===== src/rtl/nn_fixed_pkg.sv =====
// Shared Q4.4 fixed-point definitions for the neural-network datapath.
// Used by the MAC neuron, the activation function and the interpolator.
package nn_fixed_pkg;

   localparam int DATA_W = 8;
   localparam int FRAC_W = 4;
   localparam int SAT_W  = 32;

   typedef logic signed [DATA_W-1:0] q4_4_t;

   localparam q4_4_t Q_MAX = 8'sh7F;
   localparam q4_4_t Q_MIN = 8'sh80;

   localparam logic signed [SAT_W-1:0] SAT_HI = 32'sd127;
   localparam logic signed [SAT_W-1:0] SAT_LO = -32'sd128;

   typedef enum logic [1:0] {
      IDLE,
      ACCUM,
      DONE
   } mac_state_t;

   // Accumulator is Q.(2*FRAC_W); drop FRAC_W bits by floor, then clip to Q4.4.
   function automatic q4_4_t sat_q44(input logic signed [SAT_W-1:0] acc);
      logic signed [SAT_W-1:0] t;
      t = acc >>> FRAC_W;
      if (t > SAT_HI) begin
         return Q_MAX;
      end else if (t < SAT_LO) begin
         return Q_MIN;
      end
      return t[DATA_W-1:0];
   endfunction

endpackage


===== src/rtl/nn_sat_rescale.sv =====
// Combinational rescale of a wide Q.8 accumulator down to a saturated Q4.4 value.
module nn_sat_rescale
   import nn_fixed_pkg::*;
#(
   parameter int ACC_W = 20
) (
   input  logic signed [ACC_W-1:0]  acc,
   output logic        [DATA_W-1:0] z
);

   logic signed [SAT_W-1:0] acc_ext;

   assign acc_ext = SAT_W'(acc);
   assign z       = sat_q44(acc_ext);

endmodule


===== src/rtl/neuron_mac_serial.sv =====
// Serial multiply-accumulate neuron: z = bias + sum(x[i]*w[i]), one pair per handshake,
// rescaled and saturated to Q4.4 for the downstream activation function.
module neuron_mac_serial #(
   parameter int N_INPUTS = 2,
   parameter int DATA_W   = 8,
   parameter int FRAC_W   = 4,
   parameter int ACC_W    = 20
) (
   input  logic              clk,
   input  logic              rst,
   input  logic              start,
   input  logic [DATA_W-1:0] bias,
   input  logic [DATA_W-1:0] x_in,
   input  logic [DATA_W-1:0] w_in,
   input  logic              in_valid,
   output logic              in_ready,
   output logic [DATA_W-1:0] z_value,
   output logic              z_valid,
   input  logic              z_ready,
   output logic              busy
);

   localparam int CNT_W = (N_INPUTS > 1) ? $clog2(N_INPUTS) : 1;

   nn_fixed_pkg::mac_state_t state;
   nn_fixed_pkg::mac_state_t state_next;

   logic signed [2*DATA_W-1:0] prod;
   logic signed [ACC_W-1:0]    prod_ext;
   logic signed [ACC_W-1:0]    bias_aligned;
   logic signed [ACC_W-1:0]    acc;
   logic signed [ACC_W-1:0]    acc_sum;
   logic        [CNT_W-1:0]    cnt;
   logic        [DATA_W-1:0]   z_sat;
   logic                       take;
   logic                       last;

   assign prod         = $signed(x_in) * $signed(w_in);
   assign prod_ext     = ACC_W'(prod);
   assign bias_aligned = ACC_W'($signed(bias)) <<< FRAC_W;
   assign acc_sum      = acc + prod_ext;

   // The handshake is qualified by state directly so in_ready stays a pure FSM output.
   assign take = in_valid && (state == nn_fixed_pkg::ACCUM);
   assign last = take && (cnt == CNT_W'(N_INPUTS - 1));

   // Saturation sees the sum including the final product, so z_value is ready on that edge.
   nn_sat_rescale #(
      .ACC_W (ACC_W)
   ) u_sat (
      .acc (acc_sum),
      .z   (z_sat)
   );

   always_ff @(posedge clk or posedge rst) begin
      if (rst) begin
         state <= nn_fixed_pkg::IDLE;
      end else begin
         state <= state_next;
      end
   end

   always_comb begin
      state_next = state;
      in_ready   = 1'b0;
      z_valid    = 1'b0;
      busy       = 1'b1;
      case (state)
         nn_fixed_pkg::IDLE: begin
            busy = 1'b0;
            if (start) begin
               state_next = nn_fixed_pkg::ACCUM;
            end
         end
         nn_fixed_pkg::ACCUM: begin
            in_ready = 1'b1;
            if (last) begin
               state_next = nn_fixed_pkg::DONE;
            end
         end
         nn_fixed_pkg::DONE: begin
            z_valid = 1'b1;
            if (z_ready) begin
               state_next = nn_fixed_pkg::IDLE;
            end
         end
         default: begin
            state_next = nn_fixed_pkg::IDLE;
         end
      endcase
   end

   always_ff @(posedge clk or posedge rst) begin
      if (rst) begin
         acc     <= '0;
         cnt     <= '0;
         z_value <= '0;
      end else begin
         if ((state == nn_fixed_pkg::IDLE) && start) begin
            acc <= bias_aligned;
            cnt <= '0;
         end
         if (take) begin
            acc <= acc_sum;
            cnt <= cnt + CNT_W'(1);
            if (last) begin
               z_value <= z_sat;
            end
         end
      end
   end

endmodule


===== config.mk =====
export PLATFORM = ihp-sg13g2
export DESIGN_NAME = neuron_mac_serial
export DESIGN_NICKNAME = d
export VERILOG_FILES = /design/src/rtl/nn_fixed_pkg.sv /design/src/rtl/nn_sat_rescale.sv /design/src/rtl/neuron_mac_serial.sv
export SDC_FILE = /design/constraint.sdc
export NUM_CORES = 1
export LEC_CHECK = 0
export BUFFER_PORTS_ARGS = -buffer_cell sg13g2_buf_2
export CAP_MARGIN = 30
export CELL_PAD_IN_SITES_DETAIL_PLACEMENT = 1
export CELL_PAD_IN_SITES_GLOBAL_PLACEMENT = 1
export CORE_ASPECT_RATIO = 1.1
export CORE_MARGIN = 25
export CORE_UTILIZATION = 52
export DETAILED_ROUTE_END_ITERATION = 12
export PLACE_DENSITY_LB_ADDON = 0.1
export SYNTH_ARGS = -nofsm -noshare
export SYNTH_HDL_FRONTEND = slang
export SYNTH_SLANG_ARGS = --single-unit

===== constraint.sdc =====
create_clock -name clk -period 9.6 [get_ports clk]
set_clock_uncertainty 0.1 [all_clocks]
set_input_delay 1.92 -clock clk [delete_from_list [all_inputs] [get_ports clk]]
set_output_delay 1.92 -clock clk [all_outputs]
set_load 0.05 [all_outputs]

==> results of run 1 <==
-- cells by family after synthesis --
| family | count (synthesis) |
|---|---|
| buf+inv | 132 |
| flops | 31 |
| mux | 4 |
| simple gates | 438 |
| compound gates | 293 |
| xor+xnor | 149 |
-- through the flow --
stage	worst slack, ns	hold slack (ns)	instance area, um2	instances	util (%)
after floorplan	4.62	0.181	11600	1047	-
after detailed placement	3.59	0.191	11600	1059	52.8
after CTS	3.79	0.201	11800	1069	53.8
after global placement	3.73	0.188	11600	1059	52.8
after global routing	3.29	0.210	11800	1069	53.8
final	3.78	0.199	11800	1069	53.8
-- how the worst max path moves through the flow --
stage,startpoint,end,slack [ns],cells after the start
final,x_in[1],z_value[3],3.78,23
after CTS,w_in[1],z_value[3],3.79,20
after detailed placement,w_in[1],z_value[3],3.59,20
after global placement,w_in[1],z_value[0],3.73,20
after global routing,w_in[3],z_value[3],3.29,22
after floorplan,x_in[1],z_value[0],4.62,24
-- state kept, by name (all words and copies together) (netlist names) --
signal   flops
z_value      8
state        2
cnt          1
acc         20
-- cell usage in the layout (no fill, tap or decap), types with 30 or more instances in the layout --
cell / netlist / routed
sg13g2_dfrbpq_1: 31 / 31
sg13g2_o21ai_1: 118 / 118
sg13g2_xnor2_1: 119 / 119
sg13g2_and2_1: 37 / 37
sg13g2_buf_1: 65 / 64
sg13g2_nand2_1: 134 / 134
sg13g2_nand3_1: 48 / 48
sg13g2_buf_2: 13 / 39
sg13g2_nor2_1: 78 / 78
sg13g2_a22oi_1: 43 / 43
sg13g2_a21oi_1: 80 / 80
sg13g2_inv_1: 41 / 42
sg13g2_xor2_1: 30 / 30
-- cell type report --
type	instances	area, um2
Sequential cell	31	1520
Clock buffer	9	212
Inverter	41	223
Clock inverter	1	5.44
Fill cell	1793	10100
Timing Repair Buffer	103	818
Multi-Input combinational cell	884	9030
-- worst register-to-register path, stage delays in order (launching register included) --
cell and delay [ns]:
sg13g2_dfrbpq_1 0.27, sg13g2_a21oi_1 0.07, sg13g2_o21ai_1 0.16, sg13g2_xnor2_1 0.17
sg13g2_xor2_1 0.24, sg13g2_a221oi_1 0.08, sg13g2_nor3_1 0.18, sg13g2_a21o_1 0.16
sg13g2_and4_1 0.26, sg13g2_nor3_1 0.10, sg13g2_a221oi_1 0.27, sg13g2_a221oi_1 0.19
sg13g2_buf_1 0.18, sg13g2_o21ai_1 0.15, sg13g2_nand3_1 0.23, sg13g2_a221oi_1 0.35
sg13g2_and2_1 0.16, sg13g2_nand4_1 0.13, sg13g2_nand3_1 0.19, sg13g2_a22oi_1 0.10
-- routing by layer --
metal   global-route usage, %  share of wire, %
Metal3                   12.2                39
Metal4                  0.282               3.5
Metal5                      0                 0
Metal2                   24.6                58
==> tab_implementation.tex, run 1 <==
\begin{tabular}{lr}
\hline
Metric & Value \\
\hline
\multicolumn{2}{l}{\textbf{Route}} \\
\quad Antenna Nets Post-Route & 0 \\
\quad Post-DR wirelength/cell & 24.7 um \\
\quad Sum of Metal3 wire segment lengths after detailed routing & 10200 um \\
\quad Total routed wire length on the Metal2 layer & 15300 um \\
\quad First-pass iteration count of the detailed router & 5 \\
\quad Number of vias per cell after detailed routing & 6.65 \\
\quad DRC violation count after routing & 0 \\
\quad Iteration-0 DRC count of the detailed router & 431 \\
\quad Wire length after detailed routing & 26400 um \\
\quad Metal4 wire len & 936 um \\
\quad Count of vias placed by the detailed router & 7114 \\
\multicolumn{2}{l}{\textbf{Clock tree}} \\
\quad TritonCTS buffer count & 9 \\
\quad Clock latency of the later-clocked register in the worst-skew pair & 0.17 ns \\
\quad TritonCTS clock tree & done \\
\quad Post-CTS setup buffer count & 0 \\
\quad Post-cts resize count & 0 \\
\quad Clock tree root driver cell & sg13g2\_buf\_8 \\
\quad Clk sink count & 31 \\
\quad Maximum buffer depth of the clock tree & 2 \\
\quad Clock Pin Slew Worst Setup and Hold Paths & 0.02 ns \\
\quad Total of hold buffers inserted after clock tree synthesis & 0 \\
\quad \# H-tree levels & 3 \\
\multicolumn{2}{l}{\textbf{Yosys}} \\
\quad Main combinational cell family by area after synthesis & simple AND/OR/NAND/NOR gates \\
\quad Cell with the most instances after synthesis & sg13g2\_nand2\_1 \\
\quad Number of cells produced by synthesis & 1047 \\
\quad Warnings, synthesis & 1 \\
\quad Post-synthesis instance area & 11600 um2 \\
\quad Simple logic cell fraction of the synthesized area & 33.0\% \\
\quad Top cell type's share of synthesized area & 14.9\% \\
\quad Avg Cell Area, Syn & 11.1 um2 \\
\quad Synth top area cells & sg13g2\_xnor2\_1, sg13g2\_dfrbpq\_1, sg13g2\_o21ai\_1 \\
\quad Syn\_nets & 1076 \\
\quad Synthesized-area fraction occupied by xor and xnor cells & 18.7\% \\
\quad Count of distinct cell types in the synthesized netlist & 34 \\
\quad Most frequently used flop master after synthesis & sg13g2\_dfrbpq\_1 \\
\quad Portion of the post-synthesis area used by sequential elements & 13.1\% \\
\quad Portion of netlist area occupied by mux cells & 0.626\% \\
\quad Post-synthesis register bit count & 31 \\
\quad Cell taking the most area after synthesis & sg13g2\_xnor2\_1 \\
\quad Leading cell types by count after synthesis & sg13g2\_nand2\_1, sg13g2\_xnor2\_1, sg13g2\_o21ai\_1 \\
\quad Fraction of the mapped netlist area in compound gates & 25.7\% \\
\multicolumn{2}{l}{\textbf{Floorplan}} \\
\quad Die Wd & 192 um \\
\quad Number of well taps & 0 \\
\quad Number of top-level design ports & 40 \\
\quad Core outline area & 21900 um2 \\
\quad Die outline height & 207 um \\
\quad Rows & 41 \\
\quad Area enclosed by the die boundary & 39700 um2 \\
\quad Initial core utilization & 52.8\% \\
\multicolumn{2}{l}{\textbf{Min path}} \\
\quad Number of cells on the worst hold path & 2 \\
\quad Worst Hold Endpoint & z\_value[6] \\
\quad Start point of the worst min-delay path & z\_value[6] \\
\quad Worst hold-check path type & register to register \\
\multicolumn{2}{l}{\textbf{Worst setup path}} \\
\quad Kind of capture point of the worst setup path & register \\
\quad Sequence of cells on the critical path & buf\_2, buf\_1, buf\_1, buf\_1, nand2\_1, xnor2\_1, xnor2\_1, o21ai\_1, a21oi\_1, nor2\_1, a221oi\_1, o21ai\_1, nand2\_2, a221oi\_1, a221oi\_1, buf\_1, o21ai\_1, nand3\_1, a221oi\_1, and2\_1, nand4\_1, nand3\_1, a22oi\_1 \\
\quad Arrival time of the worst setup path & 5.76 ns \\
\quad Combined buffer and inverter count along the critical path & 5 \\
\quad Category of the most critical setup path & input port to register \\
\quad RR Startpoint & acc[6] \\
\quad Startpoint kind of the worst setup timing path & input port \\
\quad R2r endpoint & z\_value[3] \\
\quad Family with the most delay on the worst path & compound AO/OA/AOI/OAI gates \\
\quad Critical path's largest stage delay & 0.35 ns \\
\quad Data required time of the worst path & 9.54 ns \\
\quad R2R Setup Slk & 5.73 ns \\
\quad Depth of the worst register-to-register path & 19 \\
\quad Critical path peak fanout & 8 \\
\quad CP max stage cell & sg13g2\_a221oi\_1 \\
\multicolumn{2}{l}{\textbf{Global route}} \\
\quad Tot GR Track Use & 8.91\% \\
\quad Pin count of the biggest net entering global routing & 9 \\
\quad Leftover overflow at the end of global routing & 0 \\
\quad Vias in the first global route & 7012 \\
\quad Initial antenna violation count & 0 \\
\quad Global-route wire length before repair & 43200 um \\
\multicolumn{2}{l}{\textbf{Timing}} \\
\quad Slew @ Worst Pin & 0.425 ns \\
\quad Timing-limited maximum frequency & 0.172 GHz \\
\quad Setup tns final & 0 ns \\
\quad Post-route minimum period & 5.82 ns \\
\quad Final Hold Vio Count & 0 \\
\quad Number of max-slew violations in the final report & 0 \\
\quad RSZ-0062 raised after global routing & false \\
\quad Worst slew margin relative to its limit & 83.1\% \\
\quad Final period util & 60.7\% \\
\quad Number of setup violations in the final report & 0 \\
\quad Number of max-fanout violations in the final report & 0 \\
\multicolumn{2}{l}{\textbf{Cells and area}} \\
\quad \# diodes & 0 \\
\quad Final nets & 1099 \\
\quad Proportion of layout cells with a drive suffix above 1 & 4.96\% \\
\quad Signed area change from the synthesized netlist to the final layout & 1.91\% \\
\multicolumn{2}{l}{\textbf{Outcome}} \\
\quad Status & complete, no violations \\
\multicolumn{2}{l}{\textbf{Run}} \\
\quad Max Cap Violations & 0 \\
\multicolumn{2}{l}{\textbf{Placed design}} \\
\quad Count of port buffers added during placement & 39 \\
\quad Half-perimeter wire length of the detailed placement result & 22000 um \\
\quad Weighted congestion reported at the end of routability-driven placement & 0.470 \\
\hline
\end{tabular}
Power of run 1 is not shown: default switching activity piles up to over one toggle a cycle in this logic, so the estimate is an artifact.
==> run 2: changes to the inputs <==
--- a/config.mk
+++ b/config.mk
@@ -5,13 +5,14 @@
 export SDC_FILE = /design/constraint.sdc
 export NUM_CORES = 1
 export LEC_CHECK = 0
+export ABC_AREA = 1
 export BUFFER_PORTS_ARGS = -buffer_cell sg13g2_buf_2
 export CAP_MARGIN = 30
 export CELL_PAD_IN_SITES_DETAIL_PLACEMENT = 1
 export CELL_PAD_IN_SITES_GLOBAL_PLACEMENT = 1
 export CORE_ASPECT_RATIO = 1.1
 export CORE_MARGIN = 25
-export CORE_UTILIZATION = 52
+export CORE_UTILIZATION = 48
 export DETAILED_ROUTE_END_ITERATION = 12
 export PLACE_DENSITY_LB_ADDON = 0.1
 export SYNTH_ARGS = -nofsm -noshare
==> constraint.sdc (replaced) <==
create_clock -name clk -period 5.9 [get_ports clk]
set_clock_uncertainty 0.1 [all_clocks]
set_input_delay 1.18 -clock clk [delete_from_list [all_inputs] [get_ports clk]]
set_output_delay 1.18 -clock clk [all_outputs]
set_load 0.05 [all_outputs]
==> tab_implementation.tex, run 2 <==
\begin{tabular}{lr}
\hline
Metric & Value \\
\hline
\multicolumn{2}{l}{\textbf{Global route}} \\
\quad Pin count of the biggest net entering global routing & 9 \\
\quad Initial antenna violation count & 0 \\
\quad Global-route wire length before repair & 33600 um \\
\quad Tot GR Track Use & 7.60\% \\
\quad Leftover overflow at the end of global routing & 0 \\
\quad Vias in the first global route & 5467 \\
\multicolumn{2}{l}{\textbf{Clock tree}} \\
\quad Maximum buffer depth of the clock tree & 2 \\
\quad Clock latency of the later-clocked register in the worst-skew pair & 0.17 ns \\
\quad Post-cts resize count & 0 \\
\quad Clock tree root driver cell & sg13g2\_buf\_8 \\
\quad \# H-tree levels & 3 \\
\quad Clk sink count & 31 \\
\quad TritonCTS clock tree & done \\
\quad TritonCTS buffer count & 9 \\
\quad Total of hold buffers inserted after clock tree synthesis & 0 \\
\quad Clock Pin Slew Worst Setup and Hold Paths & 0.03 ns \\
\quad Post-CTS setup buffer count & 0 \\
\multicolumn{2}{l}{\textbf{Yosys}} \\
\quad Syn\_nets & 918 \\
\quad Post-synthesis instance area & 9740 um2 \\
\quad Warnings, synthesis & 1 \\
\quad Synth top area cells & sg13g2\_xnor2\_1, sg13g2\_dfrbpq\_1, sg13g2\_nand2\_1 \\
\quad Number of cells produced by synthesis & 889 \\
\quad Cell with the most instances after synthesis & sg13g2\_nand2\_1 \\
\quad Post-synthesis register bit count & 31 \\
\quad Top cell type's share of synthesized area & 17.0\% \\
\quad Leading cell types by count after synthesis & sg13g2\_nand2\_1, sg13g2\_xnor2\_1, sg13g2\_inv\_1 \\
\quad Avg Cell Area, Syn & 11.0 um2 \\
\quad Most frequently used flop master after synthesis & sg13g2\_dfrbpq\_1 \\
\quad Count of distinct cell types in the synthesized netlist & 31 \\
\quad Portion of the post-synthesis area used by sequential elements & 15.6\% \\
\quad Cell taking the most area after synthesis & sg13g2\_xnor2\_1 \\
\multicolumn{2}{l}{\textbf{Placed design}} \\
\quad Half-perimeter wire length of the detailed placement result & 18100 um \\
\quad Count of port buffers added during placement & 39 \\
\quad Weighted congestion reported at the end of routability-driven placement & 0.481 \\
\multicolumn{2}{l}{\textbf{Cells and area}} \\
\quad \# diodes & 0 \\
\quad Signed area change from the synthesized netlist to the final layout & 3.00\% \\
\quad Final nets & 967 \\
\quad Most frequent standard cell in the layout excluding fill and tap cells & sg13g2\_nand2\_1 \\
\quad Proportion of layout cells with a drive suffix above 1 & 11.1\% \\
\quad Commonest non-fill, non-tap cells in the layout & sg13g2\_nand2\_1, sg13g2\_xnor2\_1, sg13g2\_inv\_1, sg13g2\_nor2\_1, sg13g2\_nand3\_1 \\
\quad Number of flip-flops in the largest register & 20 \\
\quad Register with the most flip-flops & acc \\
\quad Top Registers & acc: 20 flops, z\_value: 8 flops, state: 2 flops \\
\multicolumn{2}{l}{\textbf{Timing}} \\
\quad Number of max-fanout violations in the final report & 0 \\
\quad Worst slew margin relative to its limit & 88.4\% \\
\quad Timing-limited maximum frequency & 0.218 GHz \\
\quad RSZ-0062 raised after global routing & false \\
\quad Post-route minimum period & 4.58 ns \\
\quad Setup tns final & 0 ns \\
\quad Final period util & 77.7\% \\
\quad Number of max-slew violations in the final report & 0 \\
\quad Final Hold Vio Count & 0 \\
\quad Number of setup violations in the final report & 0 \\
\quad Slew @ Worst Pin & 0.291 ns \\
\multicolumn{2}{l}{\textbf{Worst setup path}} \\
\quad R2r endpoint & z\_value[6] \\
\quad Critical path peak fanout & 8 \\
\quad Depth of the worst register-to-register path & 28 \\
\quad Category of the most critical setup path & input port to register \\
\quad Arrival time of the worst setup path & 4.53 ns \\
\quad Startpoint kind of the worst setup timing path & input port \\
\quad Kind of capture point of the worst setup path & register \\
\quad RR Startpoint & acc[6] \\
\quad Critical path capture point & z\_value[6] \\
\quad Data required time of the worst path & 5.84 ns \\
\quad R2R Setup Slk & 2.71 ns \\
\quad Worst setup path start & w\_in[0] \\
\multicolumn{2}{l}{\textbf{Floorplan}} \\
\quad Initial core utilization & 48.8\% \\
\quad Number of top-level design ports & 40 \\
\quad Number of well taps & 0 \\
\quad Die Wd & 186 um \\
\quad Area enclosed by the die boundary & 37100 um2 \\
\quad Die outline height & 199 um \\
\quad Rows & 39 \\
\quad Core outline area & 20000 um2 \\
\multicolumn{2}{l}{\textbf{Route}} \\
\quad Number of vias per cell after detailed routing & 5.64 \\
\quad Antenna Nets Post-Route & 0 \\
\quad Count of vias placed by the detailed router & 5282 \\
\quad DRC violation count after routing & 0 \\
\quad Iteration-0 DRC count of the detailed router & 212 \\
\quad First-pass iteration count of the detailed router & 4 \\
\quad Post-DR wirelength/cell & 21.8 um \\
\quad Wire length after detailed routing & 20400 um \\
\multicolumn{2}{l}{\textbf{Min path}} \\
\quad Worst hold-check path type & register to register \\
\quad Start point of the worst min-delay path & cnt \\
\quad Number of cells on the worst hold path & 1 \\
\multicolumn{2}{l}{\textbf{Run}} \\
\quad Max Cap Violations & 0 \\
\multicolumn{2}{l}{\textbf{Outcome}} \\
\quad Status & complete, no violations \\
\hline
\end{tabular}
## run 2: cell count changes after synthesis, moves of 21 or more
| cell | before | now |
|---|---|---|
| sg13g2_nand2_2 | 1 | 36 |
| sg13g2_buf_1 | 65 | 6 |
| sg13g2_and2_1 | 37 | 10 |
| sg13g2_a22oi_1 | 43 | 13 |
| sg13g2_o21ai_1 | 118 | 42 |
| sg13g2_a21oi_1 | 80 | 56 |
| sg13g2_inv_1 | 41 | 105 |
| sg13g2_a221oi_1 | 29 | 0 |
| sg13g2_xor2_1 | 30 | 51 |
| sg13g2_nor3_1 | 28 | 7 |
| sg13g2_nand2_1 | 134 | 173 |
## run 2: cell type report
cell class,count,area (um2)
fill,1625,9920
multi-input combinational,717,7100
sequential,31,1520
inverter,114,651
timing repair buffer,65,543
clock buffer,9,212
clock inverter,1,5.44
## run 2: per-layer routing
| metal | global-route usage [%] | vias up | wire length [um] |
|---|---|---|---|
| Metal3 | 10.1 | 60 | 7370 |
| Metal1 | - | 2883 | - |
| Metal4 | 0 | 0 | 280 |
| Metal2 | 21.6 | 2339 | 12800 |
| Metal5 | 0 | - | 0 |
## run 2: how the worst min path moves through the flow
stage / end / slack, ns
CTS: cnt / 0.20
global placement: cnt / 0.18
finish: cnt / 0.19
floorplan: cnt / 0.17
detailed placement: cnt / 0.19
global route: cnt / 0.21
## run 2: cell families (layout without fill, tap and decap cells)
kind of cell | after synthesis | after routing | share of synthesized area [%]
buf+inv | 141 | 189 | 11.5
simple gates | 427 | 427 | 35.9
compound gates | 125 | 125 | 12.5
flops | 31 | 31 | 15.6
xor+xnor | 165 | 165 | 24.6
## run 2: stage by stage
stage	instance area (um2)	worst slack (ns)	hold WS (ns)	instances	util, %
floorplan	9740	2.02	0.165	889	-
global placement	9820	1.25	0.178	927	49.2
detailed placement	9820	1.16	0.189	927	49.2
CTS	10000	1.32	0.197	937	50.3
global route	10000	0.927	0.214	937	50.3
finish	10000	1.32	0.194	937	50.3
## run 2: worst max-delay path, stage by stage
cell,delay [ns]
sg13g2_buf_2,0.08
sg13g2_buf_1,0.17
sg13g2_a21oi_1,0.10
sg13g2_o21ai_1,0.07
sg13g2_buf_1,0.21
sg13g2_buf_1,0.22
sg13g2_buf_1,0.23
sg13g2_xnor2_1,0.15
sg13g2_xnor2_1,0.14
sg13g2_xor2_1,0.19
sg13g2_xnor2_1,0.15
sg13g2_xnor2_1,0.15
sg13g2_xnor2_1,0.15
sg13g2_xnor2_1,0.20
sg13g2_xor2_1,0.20
sg13g2_inv_1,0.09
sg13g2_nor2_1,0.07
sg13g2_nand3_1,0.10
sg13g2_nand2_2,0.08
sg13g2_nand2_2,0.06
sg13g2_nand2_2,0.06
sg13g2_nand2_2,0.05
sg13g2_nand2_1,0.04
sg13g2_nand3_1,0.15
sg13g2_nand2_2,0.13
sg13g2_a21oi_1,0.09
Power of run 2 is left out for the same reason.
==> run 3: changes to the inputs <==
--- a/config.mk
+++ b/config.mk
@@ -12,7 +12,7 @@
 export CELL_PAD_IN_SITES_GLOBAL_PLACEMENT = 1
 export CORE_ASPECT_RATIO = 1.1
 export CORE_MARGIN = 25
-export CORE_UTILIZATION = 48
+export CORE_UTILIZATION = 43
 export DETAILED_ROUTE_END_ITERATION = 12
 export PLACE_DENSITY_LB_ADDON = 0.1
 export SYNTH_ARGS = -nofsm -noshare
==> constraint.sdc (replaced) <==
create_clock -name clk -period 3.9 [get_ports clk]
set_clock_uncertainty 0.1 [all_clocks]
set_input_delay 0.78 -clock clk [delete_from_list [all_inputs] [get_ports clk]]
set_output_delay 0.78 -clock clk [all_outputs]
set_load 0.05 [all_outputs]
==> tab_implementation.tex, run 3 (same netlist as run 2, synthesis figures left out) <==
\begin{tabular}{lr}
\hline
Metric & Value \\
\hline
\multicolumn{2}{l}{\textbf{Route}} \\
\quad Antenna Nets Post-Route & 0 \\
\quad Wire length after detailed routing & 23000 um \\
\quad Sum of Metal3 wire segment lengths after detailed routing & 8200 um \\
\quad Post-DR wirelength/cell & 21.8 um \\
\quad Count of vias placed by the detailed router & 5841 \\
\quad DRC violation count after routing & 0 \\
\quad Total routed wire length on the Metal2 layer & 14400 um \\
\quad First-pass iteration count of the detailed router & 4 \\
\quad Metal4 wire len & 459 um \\
\quad Number of vias per cell after detailed routing & 5.52 \\
\quad Iteration-0 DRC count of the detailed router & 246 \\
\multicolumn{2}{l}{\textbf{Clock tree}} \\
\quad TritonCTS clock tree & done \\
\quad Clock Pin Slew Worst Setup and Hold Paths & 0.03 ns \\
\quad Clock latency of the later-clocked register in the worst-skew pair & 0.17 ns \\
\quad Maximum buffer depth of the clock tree & 2 \\
\quad Clk sink count & 31 \\
\quad Clock tree root driver cell & sg13g2\_buf\_8 \\
\quad TritonCTS buffer count & 9 \\
\quad \# H-tree levels & 3 \\
\quad Total of hold buffers inserted after clock tree synthesis & 0 \\
\multicolumn{2}{l}{\textbf{Timing}} \\
\quad Worst slew margin relative to its limit & 87.0\% \\
\quad Number of max-slew violations in the final report & 0 \\
\quad Slack of the critical path & -0.0341 ns \\
\quad Post-route minimum period & 3.93 ns \\
\quad Final Hold Vio Count & 0 \\
\quad Number of max-fanout violations in the final report & 0 \\
\quad RSZ-0062 raised after global routing & true \\
\quad Slew @ Worst Pin & 0.325 ns \\
\quad Number of setup violations in the final report & 7 \\
\quad Timing-limited maximum frequency & 0.254 GHz \\
\quad Final period util & 101\% \\
\multicolumn{2}{l}{\textbf{Worst setup path}} \\
\quad R2r endpoint & z\_value[4] \\
\quad Total stage count of the critical path & 31 \\
\quad RR Startpoint & acc[5] \\
\quad Critical path's largest stage delay & 0.21 ns \\
\quad Worst setup path start & w\_in[0] \\
\quad Depth of the worst register-to-register path & 33 \\
\quad Critical path peak fanout & 7 \\
\quad Startpoint kind of the worst setup timing path & input port \\
\quad Critical path capture point & z\_value[4] \\
\quad CP dominant cell by count & sg13g2\_nand2\_2 \\
\quad R2R Setup Slk & 0.73 ns \\
\quad Kind of capture point of the worst setup path & register \\
\quad Family with the most delay on the worst path & simple AND/OR/NAND/NOR gates \\
\quad Combined buffer and inverter count along the critical path & 6 \\
\quad Arrival time of the worst setup path & 3.88 ns \\
\quad CP max stage cell & sg13g2\_xor2\_1 \\
\quad Category of the most critical setup path & input port to register \\
\quad Data required time of the worst path & 3.84 ns \\
\multicolumn{2}{l}{\textbf{Placed design}} \\
\quad Worst slack, placed & -0.251 ns \\
\quad Count of port buffers added during placement & 39 \\
\quad Weighted congestion reported at the end of routability-driven placement & 0.451 \\
\quad Total instance count after detailed placement & 971 \\
\quad Half-perimeter wire length of the detailed placement result & 18600 um \\
\multicolumn{2}{l}{\textbf{Global route}} \\
\quad Pin count of the biggest net entering global routing & 9 \\
\quad Initial antenna violation count & 0 \\
\quad Global-route wire length before repair & 36000 um \\
\quad Tot GR Track Use & 7.48\% \\
\quad Vias in the first global route & 5843 \\
\quad Leftover overflow at the end of global routing & 0 \\
\multicolumn{2}{l}{\textbf{Floorplan}} \\
\quad Die outline height & 208 um \\
\quad Number of well taps & 0 \\
\quad Die Wd & 194 um \\
\quad Core outline area & 22200 um2 \\
\quad Number of top-level design ports & 40 \\
\quad Area enclosed by the die boundary & 40200 um2 \\
\quad Initial core utilization & 43.9\% \\
\quad Rows & 41 \\
\multicolumn{2}{l}{\textbf{Cells and area}} \\
\quad Final nets & 1089 \\
\quad Area of all sequential standard cells & 1520 um2 \\
\quad \# diodes & 0 \\
\quad Signed area change from the synthesized netlist to the final layout & 17.5\% \\
\quad Number of flip-flops in the largest register & 20 \\
\quad Filler cell count in the final layout & 1766 \\
\quad Proportion of layout cells with a drive suffix above 1 & 17.4\% \\
\quad Most frequent standard cell in the layout excluding fill and tap cells & sg13g2\_nand2\_1 \\
\quad Non-filler cells in the finished layout & 1059 \\
\quad Commonest non-fill, non-tap cells in the layout & sg13g2\_nand2\_1, sg13g2\_buf\_1, sg13g2\_xnor2\_1, sg13g2\_inv\_1, sg13g2\_nor2\_1 \\
\quad Area of the multi-input gates & 7350 um2 \\
\quad Top Registers & acc: 20 flops, z\_value: 8 flops, state: 2 flops \\
\quad Register with the most flip-flops & acc \\
\multicolumn{2}{l}{\textbf{Outcome}} \\
\quad Status & complete, but fails checks \\
\quad Violations in the final reports & setup timing \\
\multicolumn{2}{l}{\textbf{Min path}} \\
\quad Worst hold-check path type & register to register \\
\multicolumn{2}{l}{\textbf{Run}} \\
\quad Max Cap Violations & 0 \\
\hline
\end{tabular}
==> run 3: cell types whose count changed in the layout (fill, tap and decap cells not counted), sizes merged <==
| cell | change |
|---|---|
| buf | +122 |
==> run 3: layer usage <==
| metal | global-route usage [%] | part of all wire, % |
|---|---|---|
| Metal2 | 21.0 | 62 |
| Metal3 | 9.98 | 36 |
| Metal4 | 0.168 | 2.0 |
| Metal5 | 0 | 0 |
==> run 3: how the worst min path moves through the flow <==
stage          startpoint  slack (ns)  depth (start not counted)   to
4_1_cts               cnt        0.20                          1  cnt
3_5_place_dp          cnt        0.19                          1  cnt
2_1_floorplan         cnt        0.17                          1  cnt
5_1_grt               cnt        0.22                          1  cnt
6_report              cnt        0.20                          1  cnt
3_3_place_gp          cnt        0.18                          1  cnt
==> run 3: repair_timing <==
action | in CTS | in global routing
setup buffers | 38 | 57
endpoints found under the setup margin | 7 | 14
pin swaps | 17 | 76
gates resized for setup | 16 | 77
==> run 3: per-stage QoR <==
step / utilization [%] / TNS (ns) / hold WS, ns / cell area [um2]
after global placement: 45.9 / -0.739 / 0.177 / 10200
after floorplan: - / 0 / 0.165 / 9740
after global routing: 51.7 / -3.50 / 0.216 / 11500
final: 51.7 / -0.173 / 0.197 / 11500
after CTS: 48.4 / 0 / 0.199 / 10700
after detailed placement: 45.9 / -1.92 / 0.191 / 10200
==> run 3: area by class of cell <==
class / instances / share of cell area [%]
Inverter: 114 / 5.72
Timing Repair Buffer: 187 / 14.9
Multi-Input combinational cell: 717 / 64.2
Clock inverter: 1 / 0.0475
Sequential cell: 31 / 13.3
Clock buffer: 9 / 1.85
Power of run 3 is left out for the same reason.
